**src/rtl/rr_mux_arbiter_if.sv**
```systemverilog
// Request/grant/data bundle between four requesters and the round-robin mux arbiter.
interface rr_mux_arbiter_if #(
  parameter int DATA_W = 1
);
  logic [3:0]          req;
  logic [4*DATA_W-1:0] din;
  logic [3:0]          gnt;
  logic [1:0]          sel;
  logic [DATA_W-1:0]   dout;
  logic                dout_valid;
  logic                busy;

  modport master (
    output req, din,
    input  gnt, sel, dout, dout_valid, busy
  );

  modport slave (
    input  req, din,
    output gnt, sel, dout, dout_valid, busy
  );
endinterface

```
**src/rtl/rr_mux_arbiter.sv**
```systemverilog
// Round-robin arbiter owning the select of a shared 4:1 mux; forwards the granted slice.
// Optional macro FIXED_PRIO_EN: search always starts at requester 0 (fixed priority 0>1>2>3).
module rr_mux_arbiter #(
  parameter int DATA_W   = 1,
  parameter int MAX_HOLD = 4
) (
  input  logic             clk,
  input  logic             rst,
  rr_mux_arbiter_if.slave  bus
);

  typedef enum logic {IDLE, OWN} state_t;

  localparam logic [7:0] HOLD_MAX = 8'(MAX_HOLD);

  state_t      state_q, state_d;
  logic [1:0]  ptr_q, ptr_d;
  logic [1:0]  sel_q, sel_d;
  logic [3:0]  gnt_q, gnt_d;
  logic [7:0]  hold_q, hold_d;
  logic [1:0]  base;
  logic [2:0]  cand;
  logic        search;
  logic        release_w;

  // Returns {found, index} of the first asserted request at or after base, wrapping mod 4.
  function automatic logic [2:0] find_cand(input logic [3:0] r, input logic [1:0] b);
    logic [2:0] res;
    logic [1:0] idx;
    res = 3'b000;
    for (int k = 3; k >= 0; k--) begin
      idx = b + 2'(k);
      if (r[idx]) res = {1'b1, idx};
    end
    return res;
  endfunction

  always_ff @(posedge clk) begin
    if (rst) begin
      state_q <= IDLE;
      ptr_q   <= 2'd0;
      sel_q   <= 2'd0;
      gnt_q   <= 4'b0000;
      hold_q  <= 8'd0;
    end else begin
      state_q <= state_d;
      ptr_q   <= ptr_d;
      sel_q   <= sel_d;
      gnt_q   <= gnt_d;
      hold_q  <= hold_d;
    end
  end

  assign release_w = !bus.req[sel_q] || (hold_q == HOLD_MAX);

  always_comb begin
    state_d = state_q;
    ptr_d   = ptr_q;
    sel_d   = sel_q;
    gnt_d   = gnt_q;
    hold_d  = hold_q;
    base    = ptr_q;
    search  = 1'b0;
    case (state_q)
      IDLE: search = 1'b1;
      OWN: begin
        // Releasing requester moves to the back of the rotation before the same-edge search.
        if (release_w) begin
          search = 1'b1;
          ptr_d  = sel_q + 2'd1;
          base   = sel_q + 2'd1;
        end else begin
          hold_d = hold_q + 8'd1;
        end
      end
      default: search = 1'b1;
    endcase
`ifdef FIXED_PRIO_EN
    base  = 2'd0;
    ptr_d = 2'd0;
`else
`endif
    cand = find_cand(bus.req, base);
    if (search) begin
      if (cand[2]) begin
        state_d = OWN;
        sel_d   = cand[1:0];
        gnt_d   = 4'b0001 << cand[1:0];
        hold_d  = 8'd1;
      end else begin
        state_d = IDLE;
        gnt_d   = 4'b0000;
        hold_d  = 8'd0;
      end
    end
  end

  always_comb begin
    bus.gnt        = gnt_q;
    bus.sel        = sel_q;
    bus.dout_valid = (state_q == OWN);
    bus.busy       = (state_q == OWN);
    bus.dout       = '0;
    if (state_q == OWN) bus.dout = bus.din[sel_q*DATA_W +: DATA_W];
  end

endmodule
```
**src/flat_wrapper.sv**
```systemverilog
// flat-port wrapper written by rule: the top's interface ports become plain ports
module rr_mux_arbiter_flat 
#(
  parameter int DATA_W   = 1,
  parameter int MAX_HOLD = 4
)
  (clk, rst, bus_req, bus_din, bus_gnt, bus_sel, bus_dout, bus_dout_valid, bus_busy);
  rr_mux_arbiter_if #(.DATA_W(DATA_W)) bus_i ();
  input  logic clk;
  input  logic rst;
  input wire logic [$bits(bus_i.req)-1:0] bus_req;
  input wire logic [$bits(bus_i.din)-1:0] bus_din;
  output wire logic [$bits(bus_i.gnt)-1:0] bus_gnt;
  output wire logic [$bits(bus_i.sel)-1:0] bus_sel;
  output wire logic [$bits(bus_i.dout)-1:0] bus_dout;
  output wire logic [$bits(bus_i.dout_valid)-1:0] bus_dout_valid;
  output wire logic [$bits(bus_i.busy)-1:0] bus_busy;
  assign bus_i.req = bus_req;
  assign bus_i.din = bus_din;
  assign bus_gnt = bus_i.gnt;
  assign bus_sel = bus_i.sel;
  assign bus_dout = bus_i.dout;
  assign bus_dout_valid = bus_i.dout_valid;
  assign bus_busy = bus_i.busy;
  rr_mux_arbiter #(.DATA_W(DATA_W), .MAX_HOLD(MAX_HOLD)) u_core (.clk(clk), .rst(rst), .bus(bus_i));
endmodule
```
**config.mk**
```make
export PLATFORM = ihp-sg13g2
export DESIGN_NAME = rr_mux_arbiter_flat
export DESIGN_NICKNAME = d
export VERILOG_FILES = /design/src/rtl/rr_mux_arbiter_if.sv /design/src/rtl/rr_mux_arbiter.sv /design/src/flat_wrapper.sv
export SDC_FILE = /design/constraint.sdc
export NUM_CORES = 1
export LEC_CHECK = 0
export ABC_AREA = 1
export BUFFER_PORTS_ARGS = -buffer_cell sg13g2_buf_1
export CORE_AREA = 24 24 87 90
export DETAILED_ROUTE_END_ITERATION = 7
export DIE_AREA = 0 0 111 114
export PLACE_DENSITY_LB_ADDON = 0.2
export SYNTH_ARGS = -nofsm -noshare
export SYNTH_HDL_FRONTEND = slang
export SYNTH_SLANG_ARGS = --single-unit
```
**constraint.sdc**
```tcl
create_clock -name clk -period 1.6 [get_ports clk]
set_input_delay 0.08 -clock clk [delete_from_list [all_inputs] [get_ports clk]]
set_output_delay 0.08 -clock clk [all_outputs]
set_load 0.01 [all_outputs]
```
**ihp-sg13g2_excerpts/config.mk**
```make
# Excerpt of ihp-sg13g2/config.mk
# The design's config.mk overrides what is set with ?=.
export DONT_USE_CELLS += \
sg13g2_lgcp_1 \
sg13g2_sighold \
sg13g2_slgcp_1 \
sg13g2_dfrbp_2
export MIN_ROUTING_LAYER    ?= Metal2
export MAX_ROUTING_LAYER    ?= Metal5
```
**ihp-sg13g2_excerpts/tech.lef**
```lef
# Excerpt of ihp-sg13g2/lef/sg13g2_tech.lef
LAYER Metal2
  TYPE ROUTING ;
  DIRECTION VERTICAL ;
  PITCH 0.48 ;
  WIDTH 0.20 ;
END Metal2
LAYER Metal3
  TYPE ROUTING ;
  DIRECTION HORIZONTAL ;
  PITCH 0.42 ;
  WIDTH 0.20 ;
END Metal3
LAYER Metal4
  TYPE ROUTING ;
  DIRECTION VERTICAL ;
  PITCH 0.48 ;
  WIDTH 0.20 ;
END Metal4
LAYER Metal5
  TYPE ROUTING ;
  DIRECTION HORIZONTAL ;
  PITCH 0.42 ;
  WIDTH 0.20 ;
END Metal5
# Excerpt of ihp-sg13g2/lef/sg13g2_stdcell.lef
SITE CoreSite
  CLASS CORE ;
  SIZE 0.48 BY 3.78 ;
END CoreSite
```
**ihp-sg13g2_excerpts/setRC.tcl**
```tcl
# Excerpt of ihp-sg13g2/setRC.tcl
# Resistance in kohm and capacitance in pF, per um of wire. Final timing uses extracted values instead.
set_layer_rc -layer Metal2 -resistance 2.53519E-03 -capacitance 1.69121E-04
set_layer_rc -layer Metal3 -resistance 1.54329E-03 -capacitance 1.82832E-04
set_layer_rc -layer Metal4 -resistance 6.31424E-04 -capacitance 1.66454E-04
set_layer_rc -layer Metal5 -resistance 6.84051E-04 -capacitance 8.57431E-05
set_wire_rc -signal -resistance 2.07259E-03 -capacitance 1.73072E-04
set_wire_rc -clock -resistance 2.48603E-03 -capacitance 1.44812E-04
```
**ihp-sg13g2_excerpts/cells.lib**
```liberty
/* Parts of the Liberty data used for synthesis and timing (excerpt, values as in the source).
   Cells: for some kinds of gate, the type with the most total area after synthesis of run 1. It
   also covers part of the worst setup path after layout of run 1. Some of that path's arcs have
   their delay table, with only the index points near the path's slews and loads. Further tables are
   examples, with their first few index points only. Everything else is left out. */
/* ihp-sg13g2/lib/sg13g2_stdcell_typ_1p20V_25C.lib */
library (sg13g2_stdcell_typ_1p20V_25C) {
  delay_model : table_lookup;
  capacitive_load_unit (1,pf);
  leakage_power_unit : "1pW";
  time_unit : "1ns";
  voltage_unit : "1V";
  nom_temperature : 25;
  nom_voltage : 1.2;
  operating_conditions (sg13g2_stdcell_typ_1p20V_25C) {
    process : 1;
    temperature : 25;
    voltage : 1.2;
  }
  power_lut_template (POWER_7x7ds1) {
    variable_1 : input_transition_time;
    variable_2 : total_output_net_capacitance;
  }
  lu_table_template (TIMING_DELAY_7x7ds1) {
    variable_1 : input_net_transition;
    variable_2 : total_output_net_capacitance;
  }
  power_lut_template (passive_POWER_7x1ds1) {
    variable_1 : input_transition_time;
  }
  cell (sg13g2_a21oi_1) {
    area : 9.072;
    cell_leakage_power : 114.477;
    pin (Y) {
      direction : "output";
      function : "!((A1*A2)+B1)";
    }
    pin (A1) {
      direction : "input";
      capacitance : 0.00301392;
      rise_capacitance : 0.00298592;
      fall_capacitance : 0.00304192;
    }
    pin (A2) {
      direction : "input";
      capacitance : 0.00304949;
      rise_capacitance : 0.00309582;
      fall_capacitance : 0.00300316;
    }
    pin (B1) {
      direction : "input";
      capacitance : 0.00287829;
      rise_capacitance : 0.0029488;
      fall_capacitance : 0.00280779;
    }
  }
  cell (sg13g2_dfrbpq_1) {
    area : 48.9888;
    cell_leakage_power : 510.516;
    pin (Q) {
      direction : "output";
      function : "IQ";
    }
    pin (CLK) {
      direction : "input";
      capacitance : 0.00276968;
      rise_capacitance : 0.00296935;
      fall_capacitance : 0.00253673;
      internal_power () {
        rise_power (passive_POWER_7x1ds1) {
          index_1 ("0.0186, 0.0966, 0.174");
          values ( \
            "0.0110468, 0.0106605, 0.0106869" \
          );
        }
      }
    }
    pin (D) {
      direction : "input";
      capacitance : 0.00141962;
      rise_capacitance : 0.00140953;
      fall_capacitance : 0.00142972;
    }
    pin (RESET_B) {
      direction : "input";
      capacitance : 0.00508666;
      rise_capacitance : 0.00509659;
      fall_capacitance : 0.00507838;
    }
    ff (IQ,IQN) {
      clear : "RESET_B'";
      clocked_on : "CLK";
      next_state : "D";
    }
  }
  cell (sg13g2_dfrbpq_2) {
    area : 50.8032;
    pin (Q) {
      direction : "output";
      function : "IQ";
      timing () {
        related_pin : "CLK";
        timing_sense : non_unate;
        timing_type : rising_edge;
        cell_rise (TIMING_DELAY_7x7ds1) {
          index_1 ("0.0186, 0.0966");
          index_2 ("0.0468, 0.078");
          values ( \
            "0.239245, 0.282804", \
            "0.276785, 0.320311" \
          );
        }
      }
    }
    pin (CLK) {
      direction : "input";
      capacitance : 0.00277906;
      rise_capacitance : 0.00297907;
      fall_capacitance : 0.00254571;
    }
    pin (D) {
      direction : "input";
      capacitance : 0.00142328;
      rise_capacitance : 0.00141333;
      fall_capacitance : 0.00143324;
    }
    pin (RESET_B) {
      direction : "input";
      capacitance : 0.00513072;
      rise_capacitance : 0.00514108;
      fall_capacitance : 0.00512209;
    }
    ff (IQ,IQN) {
      clear : "RESET_B'";
      clocked_on : "CLK";
      next_state : "D";
    }
  }
  cell (sg13g2_inv_1) {
    area : 5.4432;
    cell_leakage_power : 63.0032;
    pin (Y) {
      direction : "output";
      function : "!(A)";
    }
    pin (A) {
      direction : "input";
      capacitance : 0.00286745;
      rise_capacitance : 0.0029192;
      fall_capacitance : 0.00281571;
    }
  }
  cell (sg13g2_inv_2) {
    area : 7.2576;
    pin (Y) {
      direction : "output";
      function : "!(A)";
      timing () {
        related_pin : "A";
        timing_sense : negative_unate;
        timing_type : combinational;
        cell_fall (TIMING_DELAY_7x7ds1) {
          index_1 ("0.0186, 0.0966, 0.174");
          index_2 ("0.001, 0.0468");
          values ( \
            "0.0173028, 0.0716669", \
            "0.0342181, 0.117249", \
            "0.0429622, 0.15119" \
          );
        }
      }
    }
    pin (A) {
      direction : "input";
      capacitance : 0.00567488;
      rise_capacitance : 0.0057764;
      fall_capacitance : 0.00557335;
    }
  }
  cell (sg13g2_nand2_1) {
    area : 7.2576;
    cell_leakage_power : 81.2456;
    pin (Y) {
      direction : "output";
      function : "!(A*B)";
      internal_power () {
        related_pin : "B";
        rise_power (POWER_7x7ds1) {
          index_1 ("0.0186, 0.0966");
          index_2 ("0.001, 0.0234");
          values ( \
            "0.00191815, 0.00206323", \
            "0.00176814, 0.00192937" \
          );
        }
      }
    }
    pin (A) {
      direction : "input";
      capacitance : 0.00288593;
      rise_capacitance : 0.00292764;
      fall_capacitance : 0.00284422;
    }
    pin (B) {
      direction : "input";
      capacitance : 0.00297812;
      rise_capacitance : 0.00309603;
      fall_capacitance : 0.0028602;
    }
  }
  cell (sg13g2_nand2_2) {
    area : 10.8864;
    pin (Y) {
      direction : "output";
      function : "!(A*B)";
      timing () {
        related_pin : "A";
        timing_sense : negative_unate;
        timing_type : combinational;
        cell_fall (TIMING_DELAY_7x7ds1) {
          index_1 ("0.0186, 0.0966");
          index_2 ("0.001, 0.0468, 0.078");
          values ( \
            "0.027759, 0.128487, 0.194985", \
            "0.0486642, 0.169885, 0.237191" \
          );
        }
      }
      timing () {
        related_pin : "B";
        timing_sense : negative_unate;
        timing_type : combinational;
        cell_fall (TIMING_DELAY_7x7ds1) {
          index_1 ("0.0186, 0.0966, 0.174");
          index_2 ("0.001, 0.0468, 0.078");
          values ( \
            "0.0335398, 0.133185, 0.199677", \
            "0.0573555, 0.170153, 0.237361", \
            "0.0707263, 0.201703, 0.271956" \
          );
        }
      }
    }
    pin (A) {
      direction : "input";
      capacitance : 0.00559162;
      rise_capacitance : 0.00568422;
      fall_capacitance : 0.00549903;
    }
    pin (B) {
      direction : "input";
      capacitance : 0.00571313;
      rise_capacitance : 0.00595231;
      fall_capacitance : 0.00547395;
    }
  }
  cell (sg13g2_nor2_1) {
    area : 7.2576;
    cell_leakage_power : 82.9235;
    pin (Y) {
      direction : "output";
      function : "!(A+B)";
    }
    pin (A) {
      direction : "input";
      capacitance : 0.00304068;
      rise_capacitance : 0.00301218;
      fall_capacitance : 0.00306918;
    }
    pin (B) {
      direction : "input";
      capacitance : 0.00291906;
      rise_capacitance : 0.00299277;
      fall_capacitance : 0.00284534;
    }
  }
  cell (sg13g2_nor2_2) {
    area : 10.8864;
    pin (Y) {
      direction : "output";
      function : "!(A+B)";
      timing () {
        related_pin : "A";
        timing_sense : negative_unate;
        timing_type : combinational;
        cell_rise (TIMING_DELAY_7x7ds1) {
          index_1 ("0.0186, 0.0966");
          index_2 ("0.001, 0.0234");
          values ( \
            "0.0393946, 0.106203", \
            "0.0627281, 0.136898" \
          );
        }
        cell_fall (TIMING_DELAY_7x7ds1) {
          index_1 ("0.0966, 0.174");
          index_2 ("0.001, 0.0234");
          values ( \
            "0.0488899, 0.091966", \
            "0.0630889, 0.119788" \
          );
        }
      }
    }
    pin (A) {
      direction : "input";
      capacitance : 0.00580332;
      rise_capacitance : 0.0057576;
      fall_capacitance : 0.00584904;
    }
    pin (B) {
      direction : "input";
      capacitance : 0.00560432;
      rise_capacitance : 0.00575112;
      fall_capacitance : 0.00545751;
    }
  }
}
```
==> Cells and area after synthesis of run 1, for the excerpt's cell types <==
{ "synth_cells_by_type": {"columns": ["lib_cell", "n", "area_um2"], "rows": [
  ["dfrbpq_1", 17, 832.8],
  ["nand2_1", 44, 319.3],
  ["nor2_1", 20, 145.2],
  ["nand2_2", 13, 141.5],
  ["inv_1", 21, 114.3],
  ["a21oi_1", 9, 81.6],
  ["nor2_2", 5, 54.4],
  ["types not in the excerpt (15)", 39, 424.6],
  ["all cells", 168, 2113.8]
]} }

==> Cell delays on the worst setup path of the routed design of run 1 <==
Loads are pin plus wire capacitance. Wire resistance can move a delay away from a plain table lookup.
{ "layout_path_start": {"kind": "register to register", "launch_clk_at_ns": 0.1864} }
{ "layout_path_arcs": {"columns": ["lib_cell", "arc", "edge_in_out", "wire_delay_in_ns", "input_slew_ns", "fanout", "load_cap_pF", "cell_delay_ns", "out_arrival_ns"], "rows": [
  ["dfrbpq_2", "CLK to Q", "rise to rise", 0.0000, 0.0568, 7, 0.0558, 0.2694, 0.4558],
  ["nor2_2", "A to Y", "rise to fall", 0.0012, 0.1200, 1, 0.0049, 0.0613, 0.5183],
  ["nor2b_1", "A to Y", "fall to rise", 0.0000, 0.0372, 1, 0.0098, 0.0939, 0.6122],
  ["nand2_1", "A to Y", "rise to fall", 0.0002, 0.0979, 1, 0.0064, 0.0804, 0.6927],
  ["nand2_2", "B to Y", "fall to rise", 0.0001, 0.0594, 1, 0.0104, 0.0527, 0.7455],
  ["nand2_2", "B to Y", "rise to fall", 0.0001, 0.0485, 5, 0.0220, 0.0906, 0.8362],
  ["nand3_1", "C to Y", "fall to rise", 0.0001, 0.0784, 2, 0.0116, 0.0900, 0.9264],
  ["nand2_2", "A to Y", "rise to fall", 0.0001, 0.0754, 8, 0.0478, 0.1604, 1.0870],
  ["nand2_2", "B to Y", "fall to rise", 0.0003, 0.1514, 1, 0.0080, 0.0728, 1.1602],
  ["nand2_2", "A to Y", "rise to fall", 0.0001, 0.0523, 2, 0.0138, 0.0674, 1.2277],
  ["nor2_2", "A to Y", "fall to rise", 0.0002, 0.0562, 2, 0.0165, 0.0993, 1.3271],
  ["inv_2", "A to Y", "rise to fall", 0.0002, 0.0917, 1, 0.0061, 0.0422, 1.3695],
  ["nand2_2", "A to Y", "fall to rise", 0.0000, 0.0275, 1, 0.0076, 0.0326, 1.4021],
  ["nand2_2", "B to Y", "rise to fall", 0.0001, 0.0463, 3, 0.0141, 0.0718, 1.4740],
  ["nand2_2", "A to Y", "fall to rise", 0.0001, 0.0602, 2, 0.0138, 0.0525, 1.5265],
  ["nand2_2", "A to Y", "rise to fall", 0.0002, 0.0439, 1, 0.0061, 0.0465, 1.5732],
  ["nand2_2", "A to Y", "fall to rise", 0.0000, 0.0372, 3, 0.0133, 0.0441, 1.6174],
  ["nand3_1", "B to Y", "rise to fall", 0.0001, 0.0493, 1, 0.0060, 0.0946, 1.7121],
  ["nand2_1", "B to Y", "fall to rise", 0.0001, 0.0766, 1, 0.0033, 0.0534, 1.7656]
]} }
{ "layout_path_end": {"arrival_time_ns": 1.7656, "t_required_ns": 1.6685, "slack_ns": -0.0971} }

==> impl_metrics.json, run 1 <==
{
  "layout.nets": 244,
  "syn-instance-count": 168,
  "ys_ff_latch": 17,
  "clockBufferDepth": 2,
  "diodes": 0,
  "syn_avg_cell_area_um2": 12.6,
  "vdd_drop_max_mv": 13.4,
  "switching_power_w": 0.000766,
  "firstDrtPassIters": 4,
  "max_freq_mhz": 589,
  "drc": 0,
  "clk_latency_ns": 0.19,
  "io_buffers": 18,
  "intPower_w": 0.00114,
  "ant_nets": 0,
  "powerDensity_nw_per_um2": 715,
  "dieArea_um2": 12700,
  "grt_setup_unrepaired": "yes",
  "drv_fanout": 0,
  "fin_crit_sh_pct": 106,
  "core_um2": 3800,
  "worstPathRequired_ns": 1.67,
  "wire_per_inst_um": 18.6,
  "failed_checks": "negative setup slack",
  "io_pins": 19,
  "track_usage_pct": 4.54,
  "wl_um": 4380,
  "htreeDepth": 2,
  "layout-drive-gt1-share_pct": 22.1,
  "cts-root-buf": "buf_2",
  "critPathArrivalTime_ns": 1.77,
  "path_max_fanout": 8,
  "ys_seq_area_share_pct": 39.4,
  "path_clk_slew_ns": 0.06,
  "setup_viol": 5,
  "fin_ws_ns": -0.0971,
  "seq_power_share_pct": 38.4,
  "viasPerCell": 5.16,
  "worstMarginPinSlew_ns": 0.291,
  "die_w_um": 111,
  "relSlewSlack_pct": 88.4,
  "cts.sinks": 17,
  "run_status": "complete, but fails checks",
  "ys_warn_count": 1,
  "skew_ns": 0.00585,
  "die_h_um": 114,
  "first_iter_violations": 69,
  "tns_ns": -0.359,
  "leakagePower_nw": 81.8,
  "postCtsHoldBufs": 0,
  "rows": 16,
  "start_kind": "flop",
  "initial_utilization_pct": 55.6,
  "grt-ovfl-total": 0,
  "yosys.cell_types.count": 22,
  "grt_pass1_vias": 1135,
  "grt_max_degree": 9,
  "worstSetupEndpointType": "flop",
  "pre_cts_slack_ns": -0.0106,
  "pwr-share-comb_pct": 52.9,
  "area_growth_pct": 25.9,
  "numCtsBuffers": 5,
  "finalPower_w": 0.00190,
  "vias": 1213,
  "clock_power_share_pct": 8.7,
  "switching_share_pct": 40.3,
  "cts_tree": "built",
  "dp_hpwl_um": 3180,
  "antenna_found_initial": 0,
  "finalCriticalPeriod_ns": 1.70,
  "hold_violations": 0,
  "mappedNetlistArea_um2": 2110,
  "gp_congestion": 0.526,
  "hp-class": "primary input to flop",
  "max_cap_viol_count": 0,
  "grt_pass1_wl_um": 6440,
  "slew_violations": 0,
  "critical_path_class": "flop to flop",
  "taps": 0
}
## through the flow
step | utilization, % | cell area [um^2] | hold WS [ns] | std cells
final | 70.0 | 2660 | 0.0848 | 235
after global routing | 70.0 | 2660 | 0.0776 | 235
after CTS | 63.4 | 2410 | 0.0843 | 213
after detailed placement | 61.6 | 2340 | 0.286 | 205
after global placement | 61.6 | 2340 | 0.284 | 205
after floorplan | - | 2230 | 0.136 | 184
## cell families (layout without fill, tap and decap cells)
family,after synthesis,after routing,share of synthesized area (%)
AOI/OAI and AO/OA,12,12,5.15
DFF,17,17,39.4
buffers and inverters,24,75,8.76
xor gates and xnor gates,3,3,2.06
and+or+nand+nor,111,111,44.3
other,1,17,0.343
## path summary, 6_finish.rpt
path,start,endpoint,slack (ns),cells past startpoint
max,u_core.bus.sel[0]$_SDFFE_PP0P_,u_core.bus.gnt[2]$_SDFFE_PP0P_,-0.1,18
min,rst,u_core.ptr_q[0]$_SDFF_PP0_,0.08,2
max reg2reg,u_core.bus.sel[0]$_SDFFE_PP0P_,u_core.bus.gnt[2]$_SDFFE_PP0P_,-0.1,18
min reg2reg,u_core.bus.gnt[2]$_SDFFE_PP0P_,u_core.bus.gnt[2]$_SDFFE_PP0P_,0.30,2
## timing repair
action | CTS | global route
setup endpoints to repair | 4 | 6
setup buffers | 0 | 22
gates resized for setup | 2 | 25
pin swaps | 0 | 11
## worst max-delay path, stage by stage (launching register included)
cell,delay [ns]
dfrbpq_2,0.27
nor2_2,0.06
nor2b_1,0.09
nand2_1,0.08
nand2_2,0.05
nand2_2,0.09
nand3_1,0.09
nand2_2,0.16
nand2_2,0.07
nand2_2,0.07
nor2_2,0.10
inv_2,0.04
nand2_2,0.03
nand2_2,0.07
nand2_2,0.05
nand2_2,0.05
nand2_2,0.04
nand3_1,0.09
nand2_1,0.05
## state kept, by name, indices dropped and copies added (netlist names)
signal	cells
u_core.bus.busy	1
u_core.bus.gnt	4
u_core.bus.sel	2
u_core.hold_q	8
u_core.ptr_q	2
## power by group through the flow
stage	Clock [W]	Sequential (W)	Combinational, W
floorplan	0	0.000733	0.000604
detailed placement	0	0.000742	0.000748
global placement	0	0.000737	0.000725
CTS	0.000172	0.000736	0.000752
global route	0.000191	0.000735	0.00113
finish	0.000166	0.000731	0.00101
## layout make-up
class | count | area, um^2
Multi-Input combinational cell | 126 | 1170
Fill cell | 211 | 1140
Sequential cell | 17 | 838
Timing Repair Buffer | 45 | 330
Inverter | 22 | 134
Tie cell | 17 | 123
Clock buffer | 5 | 45.4
Clock inverter | 3 | 16.3
## cell usage after synthesis
cell | instances | share of area, %
buf_16 | 1 | 2.1
nor3_1 | 5 | 2.1
or2_1 | 1 | 0.43
inv_8 | 1 | 0.86
and2_1 | 1 | 0.43
and3_1 | 3 | 1.8
nor2_1 | 20 | 6.9
nand2b_1 | 2 | 0.86
o21ai_1 | 3 | 1.3
nor4_1 | 1 | 0.52
nor2_2 | 5 | 2.6
xnor2_1 | 1 | 0.69
nand3_1 | 15 | 6.4
xor2_1 | 2 | 1.4
nand2_1 | 44 | 15
tiehi | 1 | 0.34
a21oi_1 | 9 | 3.9
nand2_2 | 13 | 6.7
nor2b_1 | 1 | 0.43
inv_1 | 21 | 5.4
buf_1 | 1 | 0.34
dfrbpq_1 | 17 | 39
## metal layers
metal	vias up	wire, um	global-route usage (%)
Metal5	-	0	0
Metal4	0	228	0
Metal2	533	2330	11.1
Metal1	650	-	-
Metal3	30	1820	7.53
## cell usage in the layout (no fill, tap or decap), types with 3 or more instances in the layout
cell type | netlist | layout
and3_1 | 3 | 3
nor2_2 | 5 | 9
buf_1 | 1 | 43
nor3_1 | 5 | 5
dfrbpq_2 | 0 | 3
a21oi_2 | 0 | 3
buf_2 | 0 | 7
a21oi_1 | 9 | 6
nand2_2 | 13 | 28
tiehi | 1 | 17
o21ai_1 | 3 | 3
nand3_1 | 15 | 15
nor2_1 | 20 | 16
nand2_1 | 44 | 29
inv_1 | 21 | 23
dfrbpq_1 | 17 | 14
(Power assumes the default switching activity.)
==> run 2: changes to the inputs <==
RECOVER_POWER = 100   (was not set)
==> run 2 against run 1 <==
  * The run still ends with negative setup slack unresolved
  * Cell count unchanged
  * Register-to-register slack is essentially flat
  * First-iteration DRC count is 1.4% higher
  * Clock-buffer cell count unchanged
  * Clock skew barely moved
  * Final area about the same
  * Critical endpoint unchanged
  * Largest power group unchanged
==> impl_metrics.json, run 2 (synthesized netlist as in run 1, its figures left out) <==
{
  "setup_viol": 5,
  "multi_input_area_um2": 1170,
  "cts.sinks": 17,
  "die_h_um": 114,
  "max_cap_viol_count": 0,
  "dp.cells": 205,
  "vdd_drop_max_mv": 13.4,
  "vias": 1217,
  "regArea_um2": 836,
  "drc": 0,
  "max_freq_mhz": 593,
  "fin_crit_sh_pct": 105,
  "run_status": "complete, but fails checks",
  "drv_fanout": 0,
  "crit_path_frequent_cell": "nand2_2",
  "ant_nets": 0,
  "nFillCells": 211,
  "cts_tree": "built",
  "initial_utilization_pct": 55.6,
  "die_w_um": 111,
  "clock_power_share_pct": 8.7,
  "fin_area_um2": 2660,
  "start_kind": "flop",
  "hold_violations": 0,
  "dieArea_um2": 12700,
  "path_delay_family": "simple AND/OR/NAND/NOR gates",
  "final_cell_mix": "43 x buf_1, 29 x nand2_1, 28 x nand2_2",
  "gp_congestion": 0.526,
  "numCtsBuffers": 5,
  "first_iter_violations": 70,
  "largest_reg_flops": 8,
  "viasPerCell": 5.18,
  "pwr-share-comb_pct": 52.9,
  "wl_um": 4390,
  "io_buffers": 18,
  "grt_max_degree": 9,
  "skew_ns": 0.00585,
  "dp_hpwl_um": 3180,
  "diodes": 0,
  "clk_latency_ns": 0.19,
  "critical_path_class": "flop to flop",
  "max_flop_register": "u_core.hold_q",
  "worstMarginPinSlew_ns": 0.290,
  "tns_ns": -0.302,
  "critPathArrivalTime_ns": 1.75,
  "path_max_fanout": 8,
  "core_um2": 3800,
  "powerDensity_nw_per_um2": 714,
  "wire_per_inst_um": 18.7,
  "hp-class": "primary input to flop",
  "firstDrtPassIters": 4,
  "place_area_um2": 2340,
  "drt-metal2-wl_um": 2380,
  "grt_pass1_wl_um": 6440,
  "io_pins": 19,
  "intPower_w": 0.00113,
  "failed_checks": "negative setup slack",
  "layout-drive-gt1-share_pct": 21.7,
  "relSlewSlack_pct": 88.4,
  "fin_hold_ws_ns": 0.0860,
  "path_clk_slew_ns": 0.06,
  "final_common_cell": "buf_1",
  "worstSetupEndpointType": "flop",
  "clockBufferDepth": 2,
  "grt_setup_unrepaired": "yes",
  "slowest_stage": "dfrbpq_2",
  "fin_ws_ns": -0.0853,
  "taps": 0,
  "top_layer": "Metal4",
  "cts-root-buf": "buf_2",
  "cp_cell_sequence": "nor2_2 -> nor2b_1 -> nand2_1 -> nand2_2 -> nand2_2 -> nand3_1 -> nand2_2 -> nand2_2 -> nand2_2 -> nor2_2 -> inv_2 -> nand2_2 -> nand2_2 -> nand2_2 -> nand2_2 -> nand2_2 -> nand3_1 -> nand2_1",
  "finalCriticalPeriod_ns": 1.69,
  "slowest_delay_ns": 0.27,
  "grt-ovfl-total": 0,
  "htreeDepth": 2,
  "switching_power_w": 0.000765,
  "instances_no_fill": 235,
  "leakagePower_nw": 81.8,
  "routed-wl-metal4_um": 198,
  "area_growth_pct": 25.8,
  "metal3WireLength_um": 1810,
  "switching_share_pct": 40.3,
  "critPathBufInv": 1,
  "antenna_found_initial": 0,
  "worstPathRequired_ns": 1.67,
  "grt_pass1_vias": 1135,
  "track_usage_pct": 4.54,
  "rows": 16,
  "slew_violations": 0,
  "r2r_setup_slack_ns": -0.09,
  "seq_power_share_pct": 38.3,
  "layout.nets": 244
}
-- run 2: cell types whose count changed in the layout (fill, tap and decap cells not counted) --
cell,delta
dfrbpq_1,+1
dfrbpq_2,-1
-- run 2: routing by layer --
| metal | track usage, % | vias to the layer above |
|---|---|---|
| Metal2 | 11.1 | 537 |
| Metal1 | - | 650 |
| Metal5 | 0 | - |
| Metal3 | 7.53 | 30 |
| Metal4 | 0 | 0 |
-- run 2: power groups by stage --
stage / sequential (W) / clock, W / combinational, W
2_1_floorplan: 0.000733 / 0 / 0.000604
6_report: 0.000728 / 0.000166 / 0.00101
3_5_place_dp: 0.000742 / 0 / 0.000748
5_1_grt: 0.000733 / 0.000191 / 0.00113
3_3_place_gp: 0.000737 / 0 / 0.000725
4_1_cts: 0.000736 / 0.000172 / 0.000752
-- run 2: timing repair --
item                                    4_1_cts  5_1_grt
pin swaps                                     0       11
resized for setup                             2       25
hold endpoints to repair                      0        0
endpoints found under the setup margin        4        6
hold buffers                                  0        0
setup buffers                                 0       22
-- run 2: metrics by stage --
stage               utilization, %  setup WS, ns  power [W]
floorplan                        -         0.185    0.00134
global placement              61.6        0.0509    0.00146
detailed placement            61.6       -0.0106    0.00149
CTS                           63.4        0.0189    0.00166
global route                  69.9        -0.223    0.00206
finish                        69.9       -0.0853    0.00190
-- run 2: layout make-up --
type / count / area share [%]
tie: 17 / 4.64
inverter: 22 / 5.05
multi-input combinational: 126 / 44.1
clock inverter: 3 / 0.614
sequential: 17 / 31.4
timing repair buffer: 45 / 12.4
clock buffer: 5 / 1.71
-- run 2: path summary, 6_finish.rpt --
path                                  startpoint                        endpoint  cells after the start
setup / recovery  u_core.bus.sel[0]$_SDFFE_PP0P_  u_core.bus.gnt[2]$_SDFFE_PP0P_                     18
hold / removal                               rst      u_core.ptr_q[0]$_SDFF_PP0_                      2
setup reg to reg  u_core.bus.sel[0]$_SDFFE_PP0P_  u_core.bus.gnt[2]$_SDFFE_PP0P_                     18
hold reg to reg   u_core.bus.gnt[2]$_SDFFE_PP0P_  u_core.bus.gnt[2]$_SDFFE_PP0P_                      2
-- run 2: worst reg2reg max path: cells and delay by family (launching register included) --
family        cells  stage delay (ns)
buf+inv           1             0.04
flops             1             0.27
simple gates     17             1.24
==> run 3: changes to the inputs <==
CTS_CLUSTER_SIZE = 5   (was not set)
clock period = 2 ns   (was 1.6 ns; I/O delays follow)
==> run 3 against run 2 <==
  * Highest routed layer unchanged
  * Total power decreased by 32%
  * Sequential share of layout area rose by 3.6 points
  * The flow now finishes without violations
  * Final area fell by 11%
==> impl_metrics.json, run 3 (synthesized netlist as in run 1, its figures left out) <==
{
  "finalCriticalPeriod_ns": 1.75,
  "max_freq_mhz": 571,
  "cts_resized": 0,
  "viasPerCell": 5.08,
  "grt_pass1_wl_um": 6290,
  "fin_crit_sh_pct": 87.5,
  "htreeDepth": 2,
  "grt_setup_unrepaired": "no",
  "slowest_stage": "dfrbpq_1",
  "dp_hpwl_um": 3170,
  "path_max_fanout": 6,
  "instances_no_fill": 211,
  "slowest_delay_ns": 0.25,
  "crit_cells": 18,
  "slew_violations": 0,
  "worstPathRequired_ns": 2.07,
  "worstSetupEndpointType": "flop",
  "vdd_drop_max_mv": 3.24,
  "ant_nets": 0,
  "antenna_found_initial": 0,
  "r2r-start": "u_core.bus.sel[1]$_SDFFE_PP0P_",
  "grt_pass1_vias": 1133,
  "cp_cell_sequence": "inv_1 -> nor2b_1 -> nand2_1 -> nand2_1 -> nand2_2 -> nand3_1 -> nand2_2 -> buf_1 -> nand2_1 -> nand2_1 -> nor2_1 -> nor2_1 -> nand2_1 -> nand2_2 -> nand2_1 -> nand2_1 -> nand3_1 -> nand2_1",
  "critPathBufInv": 2,
  "fin_util_pct": 62.4,
  "vias": 1072,
  "wire_per_inst_um": 17.6,
  "postCtsHoldBufs": 0,
  "r2r_setup_slack_ns": 0.25,
  "gp_congestion": 0.521,
  "critPathArrivalTime_ns": 1.82,
  "clockBufferDepth": 2,
  "place_area_um2": 2330,
  "dieArea_um2": 12700,
  "ff2ff_path_depth": 18,
  "postCtsSetupBuffers": 0,
  "core_um2": 3800,
  "cts-root-buf": "buf_2",
  "initial_utilization_pct": 55.6,
  "final_cell_mix": "48 x nand2_1, 24 x inv_1, 21 x nor2_1, 21 x buf_1",
  "die_w_um": 111,
  "grt_max_degree": 9,
  "drv_fanout": 0,
  "cts_tree": "built",
  "diodes": 0,
  "clk_latency_ns": 0.19,
  "track_usage_pct": 4.49,
  "worstMarginPinSlew_ns": 0.234,
  "cts.sinks": 17,
  "leakagePower_nw": 93.3,
  "io_buffers": 18,
  "max_flop_register": "u_core.hold_q",
  "holdPathStages": 2,
  "area_growth_pct": 12.3,
  "hold_path.startpoint": "rst",
  "setup_viol": 0,
  "powerDensity_nw_per_um2": 543,
  "first_iter_violations": 57,
  "tns_ns": 0,
  "dp.cells": 203,
  "start_kind": "flop",
  "rows": 16,
  "path_clk_slew_ns": 0.06,
  "layout-drive-gt1-share_pct": 9.00,
  "skew_ns": 0.00534,
  "path_delay_family": "simple AND/OR/NAND/NOR gates",
  "die_h_um": 114,
  "max_cap_viol_count": 0,
  "critical_path_class": "flop to flop",
  "wl_um": 3720,
  "fin_area_um2": 2370,
  "drc": 0,
  "numCtsBuffers": 5,
  "io_pins": 19,
  "final_common_cell": "nand2_1",
  "run_status": "finished clean",
  "crit_path_frequent_cell": "nand2_1",
  "largest_reg_flops": 8,
  "hold_end": "u_core.ptr_q[1]$_SDFF_PP0_",
  "taps": 0,
  "hp-class": "primary input to flop",
  "rr_endpoint": "u_core.bus.gnt[2]$_SDFFE_PP0P_",
  "grt-ovfl-total": 0,
  "hold_violations": 0,
  "relSlewSlack_pct": 90.7,
  "layout.nets": 220,
  "firstDrtPassIters": 4
}
## run 3: cell types whose count changed in the layout (fill, tap and decap cells not counted), moves of 3 or more
cell	change
nor2_2	-5
buf_1	-22
a21oi_2	-3
a21oi_1	+3
nand2_2	-19
nor2_1	+5
nand2_1	+19
## run 3: routing by layer
layer	GRT usage, %	routed length (um)
Metal5	0	0
Metal4	0	55
Metal3	7.42	1670
Metal2	11.0	1990
## run 3: final cells by class
cell class / count / area [um^2]
fillers: 229 / 1430
multi-input cells: 126 / 1070
tie cells: 17 / 123
repair buffers: 21 / 152
clock inverters: 3 / 16.3
clock buffers: 5 / 45.4
flip-flops and latches: 17 / 833
inverters: 22 / 132
## run 3: how the worst max path moves through the flow
stage	from	endpoint	slack (ns)
detailed placement	u_core.bus.sel[0]$_SDFFE_PP0P_	u_core.bus.gnt[2]$_SDFFE_PP0P_	0.34
floorplan	u_core.bus.sel[0]$_SDFFE_PP0P_	u_core.bus.gnt[3]$_SDFFE_PP0P_	0.58
global placement	u_core.bus.sel[0]$_SDFFE_PP0P_	u_core.bus.gnt[2]$_SDFFE_PP0P_	0.37
finish	u_core.bus.sel[1]$_SDFFE_PP0P_	u_core.bus.gnt[2]$_SDFFE_PP0P_	0.25
CTS	u_core.bus.sel[0]$_SDFFE_PP0P_	u_core.bus.gnt[3]$_SDFFE_PP0P_	0.31
global route	u_core.bus.sel[1]$_SDFFE_PP0P_	u_core.bus.gnt[0]$_SDFFE_PP0P_	0.05
## run 3: power by group
part / switching, W / internal, W
logic: 0.000379 / 0.000201
registers: 0.0000382 / 0.000545
clock network: 0.0000731 / 0.0000540
total: 0.000490 / 0.000800
## run 3: per-stage QoR
step / setup slack (ns) / power (W) / hold slack, ns
floorplan: 0.585 / 0.00107 / 0.156
detailed placement: 0.337 / 0.00119 / 0.291
CTS: 0.309 / 0.00131 / 0.103
global route: 0.0487 / 0.00140 / 0.0965
global placement: 0.373 / 0.00116 / 0.283
finish: 0.250 / 0.00129 / 0.106
